### config.mk
export PLATFORM = ihp-sg13g2
export DESIGN_NAME = win_line_eval
export DESIGN_NICKNAME = d
export VERILOG_FILES = /design/src/rtl/win_chk_pkg.sv /design/src/rtl/win_line_eval.sv
export SDC_FILE = /design/constraint.sdc
export NUM_CORES = 1
export LEC_CHECK = 0
export BUFFER_PORTS_ARGS = -buffer_cell sg13g2_buf_2
export CORE_UTILIZATION = 60
export DETAILED_ROUTE_END_ITERATION = 10
export GPL_TIMING_DRIVEN = 1
export PLACE_DENSITY = 0.81
export SYNTH_ARGS = -nofsm -noshare
export SYNTH_HDL_FRONTEND = slang
export SYNTH_SLANG_ARGS = --single-unit
### constraint.sdc
create_clock -name vclk -period 4.2
set_clock_uncertainty 0.2 [all_clocks]
set_input_delay 0.63 -clock vclk [all_inputs]
set_output_delay 0.63 -clock vclk [all_outputs]
set_load 0.03 [all_outputs]
### src/rtl/win_chk_pkg.sv
// Shared types for the N-in-a-row scan checker: line directions, FSM states and cell constants.
package win_chk_pkg;

   typedef enum logic [1:0] {
      DIR_H  = 2'd0,
      DIR_V  = 2'd1,
      DIR_DR = 2'd2,
      DIR_UR = 2'd3
   } dir_e;

   typedef enum logic [1:0] {
      ST_IDLE = 2'd0,
      ST_SNAP = 2'd1,
      ST_SCAN = 2'd2,
      ST_DONE = 2'd3
   } state_e;

   localparam int unsigned EMPTY_CELL = 0;

   // Index width that stays at least one bit for degenerate sizes
   function automatic int unsigned idx_w(input int unsigned n);
      return (n > 1) ? $clog2(n) : 1;
   endfunction

endpackage

### src/rtl/win_line_eval.sv
// Combinational line check for one anchor cell; reports the first direction
// (H > V > DR > UR) whose WIN_LEN-long in-bounds run matches the anchor.
module win_line_eval
   import win_chk_pkg::*;
#(
   parameter int unsigned ROWS    = 6,
   parameter int unsigned COLS    = 7,
   parameter int unsigned WIN_LEN = 4,
   parameter int unsigned PW      = 2
) (
   input  logic [PW-1:0]             snap_i [ROWS][COLS],
   input  logic [idx_w(ROWS)-1:0]    row_i,
   input  logic [idx_w(COLS)-1:0]    col_i,
   output logic                      hit_o,
   output dir_e                      dir_o
);

   localparam int unsigned RW = idx_w(ROWS);
   localparam int unsigned CW = idx_w(COLS);

   logic [PW-1:0] anchor;
   logic          h_ok;
   logic          v_ok;
   logic          dr_ok;
   logic          ur_ok;
   logic          fit_right;
   logic          fit_down;
   logic          fit_up;

   always_comb begin
      anchor    = snap_i[row_i][col_i];
      fit_right = (32'(col_i) + WIN_LEN) <= COLS;
      fit_down  = (32'(row_i) + WIN_LEN) <= ROWS;
      fit_up    = (32'(row_i) + 32'd1) >= WIN_LEN;
      h_ok      = (anchor != PW'(EMPTY_CELL)) && fit_right;
      v_ok      = (anchor != PW'(EMPTY_CELL)) && fit_down;
      dr_ok     = (anchor != PW'(EMPTY_CELL)) && fit_right && fit_down;
      ur_ok     = (anchor != PW'(EMPTY_CELL)) && fit_right && fit_up;
      // Bounds gate every run, so wrapped indices below never affect a result
      for (int unsigned i = 1; i < WIN_LEN; i++) begin
         if (snap_i[row_i][CW'(32'(col_i) + i)] != anchor)
            h_ok = 1'b0;
         if (snap_i[RW'(32'(row_i) + i)][col_i] != anchor)
            v_ok = 1'b0;
         if (snap_i[RW'(32'(row_i) + i)][CW'(32'(col_i) + i)] != anchor)
            dr_ok = 1'b0;
         if (snap_i[RW'(32'(row_i) - i)][CW'(32'(col_i) + i)] != anchor)
            ur_ok = 1'b0;
      end
   end

   always_comb begin
      hit_o = h_ok | v_ok | dr_ok | ur_ok;
      dir_o = DIR_UR;
      if (h_ok)
         dir_o = DIR_H;
      else if (v_ok)
         dir_o = DIR_V;
      else if (dr_ok)
         dir_o = DIR_DR;
   end

endmodule

==> results_dict.tcl, run 1 <==
set metrics [dict create \
    status "completed" \
    vias_per_cell 8.53 \
    grt_pass1_vias 6691 \
    fin_area_um2 10600 \
    maxSlewHeadroom 0.821 \
    ys_seq_area_frac 0 \
    synth_xor_area_frac 0.0102 \
    synth-simple-area-share 0.287 \
    synthTopCellsByArea "mux4_1, mux2_1, a22oi_1, a221oi_1, nand2_1" \
    start_util 0.622 \
    drt-total-wl_um 31500 \
    pwr-share-comb 1.000 \
    dieHeight_um 164 \
    slew_violations 0 \
    yosysUniqueCellTypes 34 \
    post_cts_resized 0 \
    setup_viol 0 \
    syn_nets 836 \
    firstDrtPassIters 6 \
    fin_crit_sh 0.887 \
    fmax_mhz 268 \
    regArea_um2 0 \
    comb-power_uw 510 \
    place_congestion 0.623 \
    pg_seq_uw 0 \
    power_leader "combinational cells" \
    nWellTaps 0 \
    drive_above_1_share 0.126 \
    post-place-ws_ns 0.546 \
    yosys_warnings 0 \
    grt_remaining_overflow 0 \
    numPortBuffers 93 \
    rsz0062_at_grt "no" \
    seqPwrFrac 0 \
    wire_per_inst_um 36.7 \
    synthCells 746 \
    mostFrequentLayoutCells "buf_2, buf_1, mux2_1, mux4_1, a22oi_1" \
    endpoint_kind "primary output" \
    syn_area_per_cell_um2 13.4 \
    drv_fanout 0 \
    synth_top_area_cell "mux4_1" \
    switching_power_uw 281 \
    dpl.hpwl_um 26500 \
    top_level_ports 93 \
    core.rowCount 33 \
    track_usage 0.153 \
    finalCriticalPeriod_ns 3.72 \
    fp.dieW_um 164 \
    synth_compound_area_frac 0.206 \
    ir_drop_uv 626 \
    worst_setup_path_start_kind "input pin" \
    worstSetupPathType "in -> out" \
    maxCapViolCount 0 \
    num-fill-cells 876 \
    worst_slew_pin_slew_ns 0.448 \
    synth_top_area_share 0.252 \
    placed_area_um2 10600 \
    power.leakage_uw 0.393 \
    netlist_area_um2 9970 \
    worstPathMaxFanout 8 \
    swShare 0.551 \
    synth.area.mux_share 0.385 \
    hold_viol 0 \
    clkbuf_count 0 \
    area_growth_pct 5.97 \
    min_path_type "in -> out" \
    core_um2 16000 \
    antenna_found_initial 0 \
    worstPathRequired_ns 3.37 \
    setup_tns_ns 0 \
    antenna_cells 0 \
    seq_cell_count 0 \
    cts_setup_buffers 0 \
    grt_pass1_wl_um 47600 \
    final_nets 950 \
    ant_nets 0 \
    cp.arrival_ns 2.89 \
    hold_buffers 0 \
    p_int_uw 229 \
    finalWorstSetupSlack_ns 0.475 \
    vias 7322 \
    dieArea_um2 26900 \
    synth_comb_area_leader "multiplexers" \
    multiInputGateArea_um2 8860 \
    grt_max_degree 9 \
    layout_commonest_cell "buf_2" \
    post-route-drc-count 0 \
    powerDensity_nw_per_um2 48.3 \
    first_iter_violations 887 \
]
-- routing by layer --
| metal | wire length, um | GRT usage | vias up | share of wire |
|---|---|---|---|---|
| Metal5 | 346 | 0.00282 | - | 0.011 |
| Metal4 | 3220 | 0.00459 | 42 | 0.10 |
| Metal3 | 14500 | 0.249 | 666 | 0.46 |
| Metal2 | 13400 | 0.366 | 3432 | 0.43 |
| Metal1 | - | - | 3182 | - |
-- path summary, 6_finish.rpt --
check,startpoint,end,slack (ns),cells after the start
worst max-delay path,row_i[0],dir_o[1],0.48,13
worst min-delay path,col_i[2],dir_o[0],1.56,6
-- power groups by stage --
stage	Combinational, uW	Clock (uW)	Sequential, uW
global route	535	0	0
CTS	490	0	0
detailed placement	489	0	0
global placement	476	0	0
floorplan	358	0	0
-- metrics by stage --
step,power (uW),std cells,util,hold slack (ns)
after floorplan,358,746,-,1.62
after global placement,476,858,0.659,1.55
after detailed placement,489,858,0.659,1.54
after CTS,490,858,0.659,1.54
after global routing,535,858,0.659,1.61
final,510,858,0.659,1.56
-- cells in the mapped netlist (8+ instances only) --
library cell and count:
inv_1 19, nor2_1 46, nand2_1 56, nor2b_1 29, and2_1 30, o21ai_1 37, buf_1 29, buf_8 8
a221oi_1 35, a21o_1 19, nor3_1 12, mux2_1 73, nand3_1 42, buf_2 28, mux4_1 66, or2_1 9
buf_4 14, a21oi_1 37, nand3b_1 18, nand4_1 22, and3_1 8, nand2b_1 14, a22oi_1 57
-- area by class of cell --
type / count / share of cell area
Multi-Input combinational cell: 643 / 0.839
Timing Repair Buffer: 194 / 0.150
Inverter: 21 / 0.0112
-- worst max-delay path, cell delays in order --
cell      delay, ns
buf_2          0.12
buf_1          0.13
buf_1          0.26
mux2_1         0.23
a22oi_1        0.10
nand2_1        0.20
a221oi_1       0.33
a21oi_2        0.20
or4_1          0.25
a221oi_1       0.20
inv_2          0.06
and2_1         0.07
buf_2          0.11
-- logic make-up after synthesis --
group,count (synthesis)
simple gates,311
compound gates,186
mux,139
buf+inv,103
xor+xnor,7
Power figures use the tool's default switching activity.
==> run 2: changes to the inputs <==
--- a/config.mk
+++ b/config.mk
@@ -10,6 +10,7 @@
 export DETAILED_ROUTE_END_ITERATION = 10
 export GPL_TIMING_DRIVEN = 1
 export PLACE_DENSITY = 0.81
+export RECOVER_POWER = 50
 export SYNTH_ARGS = -nofsm -noshare
 export SYNTH_HDL_FRONTEND = slang
 export SYNTH_SLANG_ARGS = --single-unit
==> results_dict.tcl, run 2 (synthesis results as in run 1) <==
set metrics [dict create \
    status "completed" \
    nWellTaps 0 \
    maxSlewHeadroom 0.821 \
    grt_max_degree 9 \
    maxCapViolCount 0 \
    antenna_cells 0 \
    worstPathRequired_ns 3.37 \
    track_usage 0.153 \
    worstPathMaxFanout 8 \
    swShare 0.551 \
    powerDensity_nw_per_um2 48.2 \
    core_um2 16000 \
    grt_remaining_overflow 0 \
    switching_power_uw 280 \
    rsz0062_at_grt "no" \
    ant_nets 0 \
    regArea_um2 0 \
    crit_start "row_i[0]" \
    vias 7266 \
    endpoint_kind "primary output" \
    place_congestion 0.623 \
    slew_violations 0 \
    dpl.cell_count 858 \
    cp.arrival_ns 2.96 \
    fin_crit_sh 0.901 \
    critical_path.endpoint "dir_o[1]" \
    core.rowCount 33 \
    numPortBuffers 93 \
    fin_cells 858 \
    dieArea_um2 26900 \
    post_cts_resized 0 \
    fin_total_pwr_uw 509 \
    worst_setup_path_start_kind "input pin" \
    setup_tns_ns 0 \
    num-fill-cells 878 \
    mostFrequentLayoutCells "buf_2, buf_1, mux2_1, mux4_1, a22oi_1" \
    dieHeight_um 164 \
    ir_drop_uv 625 \
    top_level_ports 93 \
    clkbuf_count 0 \
    pg_seq_uw 0 \
    setup_viol 0 \
    drt-total-wl_um 31400 \
    p_int_uw 228 \
    worstSetupPathType "in -> out" \
    final_util 0.658 \
    area_growth_pct 5.91 \
    pwr-share-comb 1.000 \
    vias_per_cell 8.47 \
    multiInputGateArea_um2 8860 \
    power_leader "combinational cells" \
    first_iter_violations 947 \
    fp.dieW_um 164 \
    worst_slew_pin_slew_ns 0.448 \
    antenna_found_initial 0 \
    dpl.hpwl_um 26500 \
    post-route-drc-count 0 \
    fmax_mhz 264 \
    drv_fanout 0 \
    hold_viol 0 \
    power.leakage_uw 0.393 \
    grt_pass1_vias 6691 \
    drive_above_1_share 0.125 \
    hold_buffers 0 \
    finalCriticalPeriod_ns 3.79 \
    wire_per_inst_um 36.6 \
    min_path_type "in -> out" \
    firstDrtPassIters 5 \
    cts_setup_buffers 0 \
    grt_pass1_wl_um 47600 \
    seqPwrFrac 0 \
    start_util 0.622 \
    seq_cell_count 0 \
    layout_commonest_cell "buf_2" \
    worstHoldStart "col_i[2]" \
    final_nets 950 \
    comb-power_uw 509 \
]
## run 2: layer usage
metal,up-vias,track usage,part of all wire,wire (um)
Metal5,-,0.00282,0.0097,304
Metal3,653,0.249,0.46,14400
Metal4,32,0.00459,0.10,3270
Metal1,3184,-,-,-
Metal2,3397,0.366,0.43,13400
## run 2: how the worst min path moves through the flow
| stage | end | slack [ns] | cells past startpoint |
|---|---|---|---|
| 2_1_floorplan | dir_o[0] | 1.62 | 8 |
| 3_5_place_dp | dir_o[0] | 1.54 | 6 |
| 4_1_cts | dir_o[0] | 1.54 | 6 |
| 3_3_place_gp | dir_o[0] | 1.55 | 6 |
| 6_report | dir_o[0] | 1.57 | 6 |
| 5_1_grt | dir_o[0] | 1.61 | 6 |
## run 2: power groups by stage
| stage | clock (uW) | sequential, uW | combinational (uW) |
|---|---|---|---|
| floorplan | 0 | 0 | 358 |
| global placement | 0 | 0 | 476 |
| CTS | 0 | 0 | 490 |
| detailed placement | 0 | 0 | 489 |
| global route | 0 | 0 | 534 |
## run 2: worst max-delay path: stages
cell and delay (ns):
buf_2 0.12, buf_1 0.13, buf_1 0.26, mux2_1 0.23
a22oi_1 0.10, nand2_1 0.21, a221oi_1 0.30, a21oi_1 0.27
or4_1 0.26, a221oi_1 0.20, inv_2 0.06, and2_1 0.07
buf_2 0.11
## run 2: layout make-up
type               instances  share of cell area
multi-input cells        643               0.839
repair buffers           194               0.150
inverters                 21              0.0112
## run 2: through the flow
stage,hold WS (ns),setup slack [ns],instance area (um^2)
after floorplan,1.62,1.25,9970
after global placement,1.55,0.597,10600
after detailed placement,1.54,0.546,10600
after CTS,1.54,0.534,10600
after global routing,1.61,0.227,10600
final,1.57,0.414,10600
==> run 3: changes to the inputs <==
--- a/config.mk
+++ b/config.mk
@@ -6,6 +6,7 @@
 export NUM_CORES = 1
 export LEC_CHECK = 0
 export BUFFER_PORTS_ARGS = -buffer_cell sg13g2_buf_2
+export CORE_ASPECT_RATIO = 1.25
 export CORE_UTILIZATION = 60
 export DETAILED_ROUTE_END_ITERATION = 10
 export GPL_TIMING_DRIVEN = 1
==> results_dict.tcl, run 3 (synthesis results as in run 1) <==
set metrics [dict create \
    area_growth_pct 6.09 \
    fmax_mhz 263 \
    wire_per_inst_um 36.1 \
    clkbuf_count 0 \
    worst_slew_pin_slew_ns 0.433 \
    path_delay_family "buffers and inverters" \
    comb-power_uw 507 \
    finalCriticalPeriod_ns 3.80 \
    regArea_um2 0 \
    slowest_delay_ns 0.32 \
    pg_seq_uw 0 \
    worst_setup_path_start_kind "input pin" \
    first_iter_violations 1060 \
    num-fill-cells 877 \
    firstDrtPassIters 5 \
    core_um2 16000 \
    swShare 0.548 \
    nWellTaps 0 \
    ant_nets 0 \
    antenna_found_initial 0 \
    vias 7308 \
    track_usage 0.152 \
    pwr-share-comb 1.000 \
    fin_crit_sh 0.904 \
    min_path_type "in -> out" \
    switching_power_uw 278 \
    maxSlewHeadroom 0.827 \
    vias_per_cell 8.50 \
    post_cts_resized 0 \
    ir_drop_uv 1300 \
    worstPathMaxFanout 8 \
    hold_buffers 0 \
    crit_slowest_cell "buf_1" \
    dpl.hpwl_um 26300 \
    setup_tns_ns 0 \
    drive_above_1_share 0.124 \
    mostFrequentLayoutCells "buf_2, buf_1, mux2_1, mux4_1, a22oi_1" \
    drv_fanout 0 \
    cts_setup_buffers 0 \
    hold_ws_ns 1.47 \
    start_util 0.622 \
    numPortBuffers 93 \
    antenna_cells 0 \
    crit_top_cell "buf_1" \
    p_int_uw 229 \
    powerDensity_nw_per_um2 47.9 \
    rsz0062_at_grt "no" \
    seqPwrFrac 0 \
    seq_cell_count 0 \
    hold_viol 0 \
    slew_violations 0 \
    grt_max_degree 9 \
    status "completed" \
    grt_remaining_overflow 0 \
    worstSetupPathType "in -> out" \
    setup_viol 0 \
    cp.arrival_ns 2.97 \
    crit_buf_inv 6 \
    final_nets 952 \
    endpoint_kind "primary output" \
    fp.dieW_um 150 \
    dieHeight_um 179 \
    holdPathStages 5 \
    place_congestion 0.610 \
    power_leader "combinational cells" \
    top_level_ports 93 \
    core.rowCount 37 \
    drt-total-wl_um 31000 \
    grt_pass1_vias 6864 \
    worstPathRequired_ns 3.37 \
    maxCapViolCount 0 \
    power.leakage_uw 0.392 \
    min_to "hit_o" \
    worstHoldStart "col_i[2]" \
    dieArea_um2 26900 \
    grt_pass1_wl_um 47400 \
    post-route-drc-count 0 \
    cp_cell_sequence "buf_2 -> buf_1 -> buf_1 -> buf_1 -> mux2_1 -> nand2_1 -> nand2_1 -> a21oi_1 -> nand4_1 -> or4_1 -> a221oi_1 -> inv_2 -> and2_1 -> buf_2" \
]
## run 3: power groups by stage
stage                     sequential, uW  combinational, uW  clock [uW]
after floorplan                        0                358           0
after global placement                 0                475           0
after detailed placement               0                489           0
after CTS                              0                490           0
after global routing                   0                537           0
## run 3: worst max path at each step
stage,startpoint,to,slack (ns),cells past startpoint
after floorplan,row_i[0],hit_o,1.25,11
after global placement,row_i[0],dir_o[1],0.59,14
after detailed placement,row_i[0],dir_o[1],0.54,14
after CTS,row_i[0],dir_o[1],0.54,14
after global routing,row_i[0],dir_o[1],0.23,14
final,row_i[0],dir_o[1],0.40,14
## run 3: routing by layer
metal,GRT usage,part of all wire,wire [um],vias to the layer above
Metal1,-,-,-,3189
Metal3,0.235,0.43,13300,744
Metal4,0.0169,0.14,4270,47
Metal2,0.371,0.42,13100,3328
Metal5,0,0.010,323,-
## run 3: layout make-up
type / instances / area (um^2) / share of cell area
Multi-Input combinational cell: 643 / 8860 / 0.838
Timing Repair Buffer: 196 / 1600 / 0.151
Inverter: 21 / 118 / 0.0111
## run 3: through the flow
| stage | utilization | power, uW | setup slack, ns | cells | instance area [um^2] |
|---|---|---|---|---|---|
| 4_1_cts | 0.660 | 490 | 0.542 | 860 | 10600 |
| 2_1_floorplan | - | 358 | 1.25 | 746 | 9970 |
| 6_report | 0.660 | 507 | 0.405 | 860 | 10600 |
| 3_3_place_gp | 0.660 | 475 | 0.585 | 860 | 10600 |
| 3_5_place_dp | 0.660 | 489 | 0.544 | 860 | 10600 |
| 5_1_grt | 0.660 | 537 | 0.232 | 860 | 10600 |
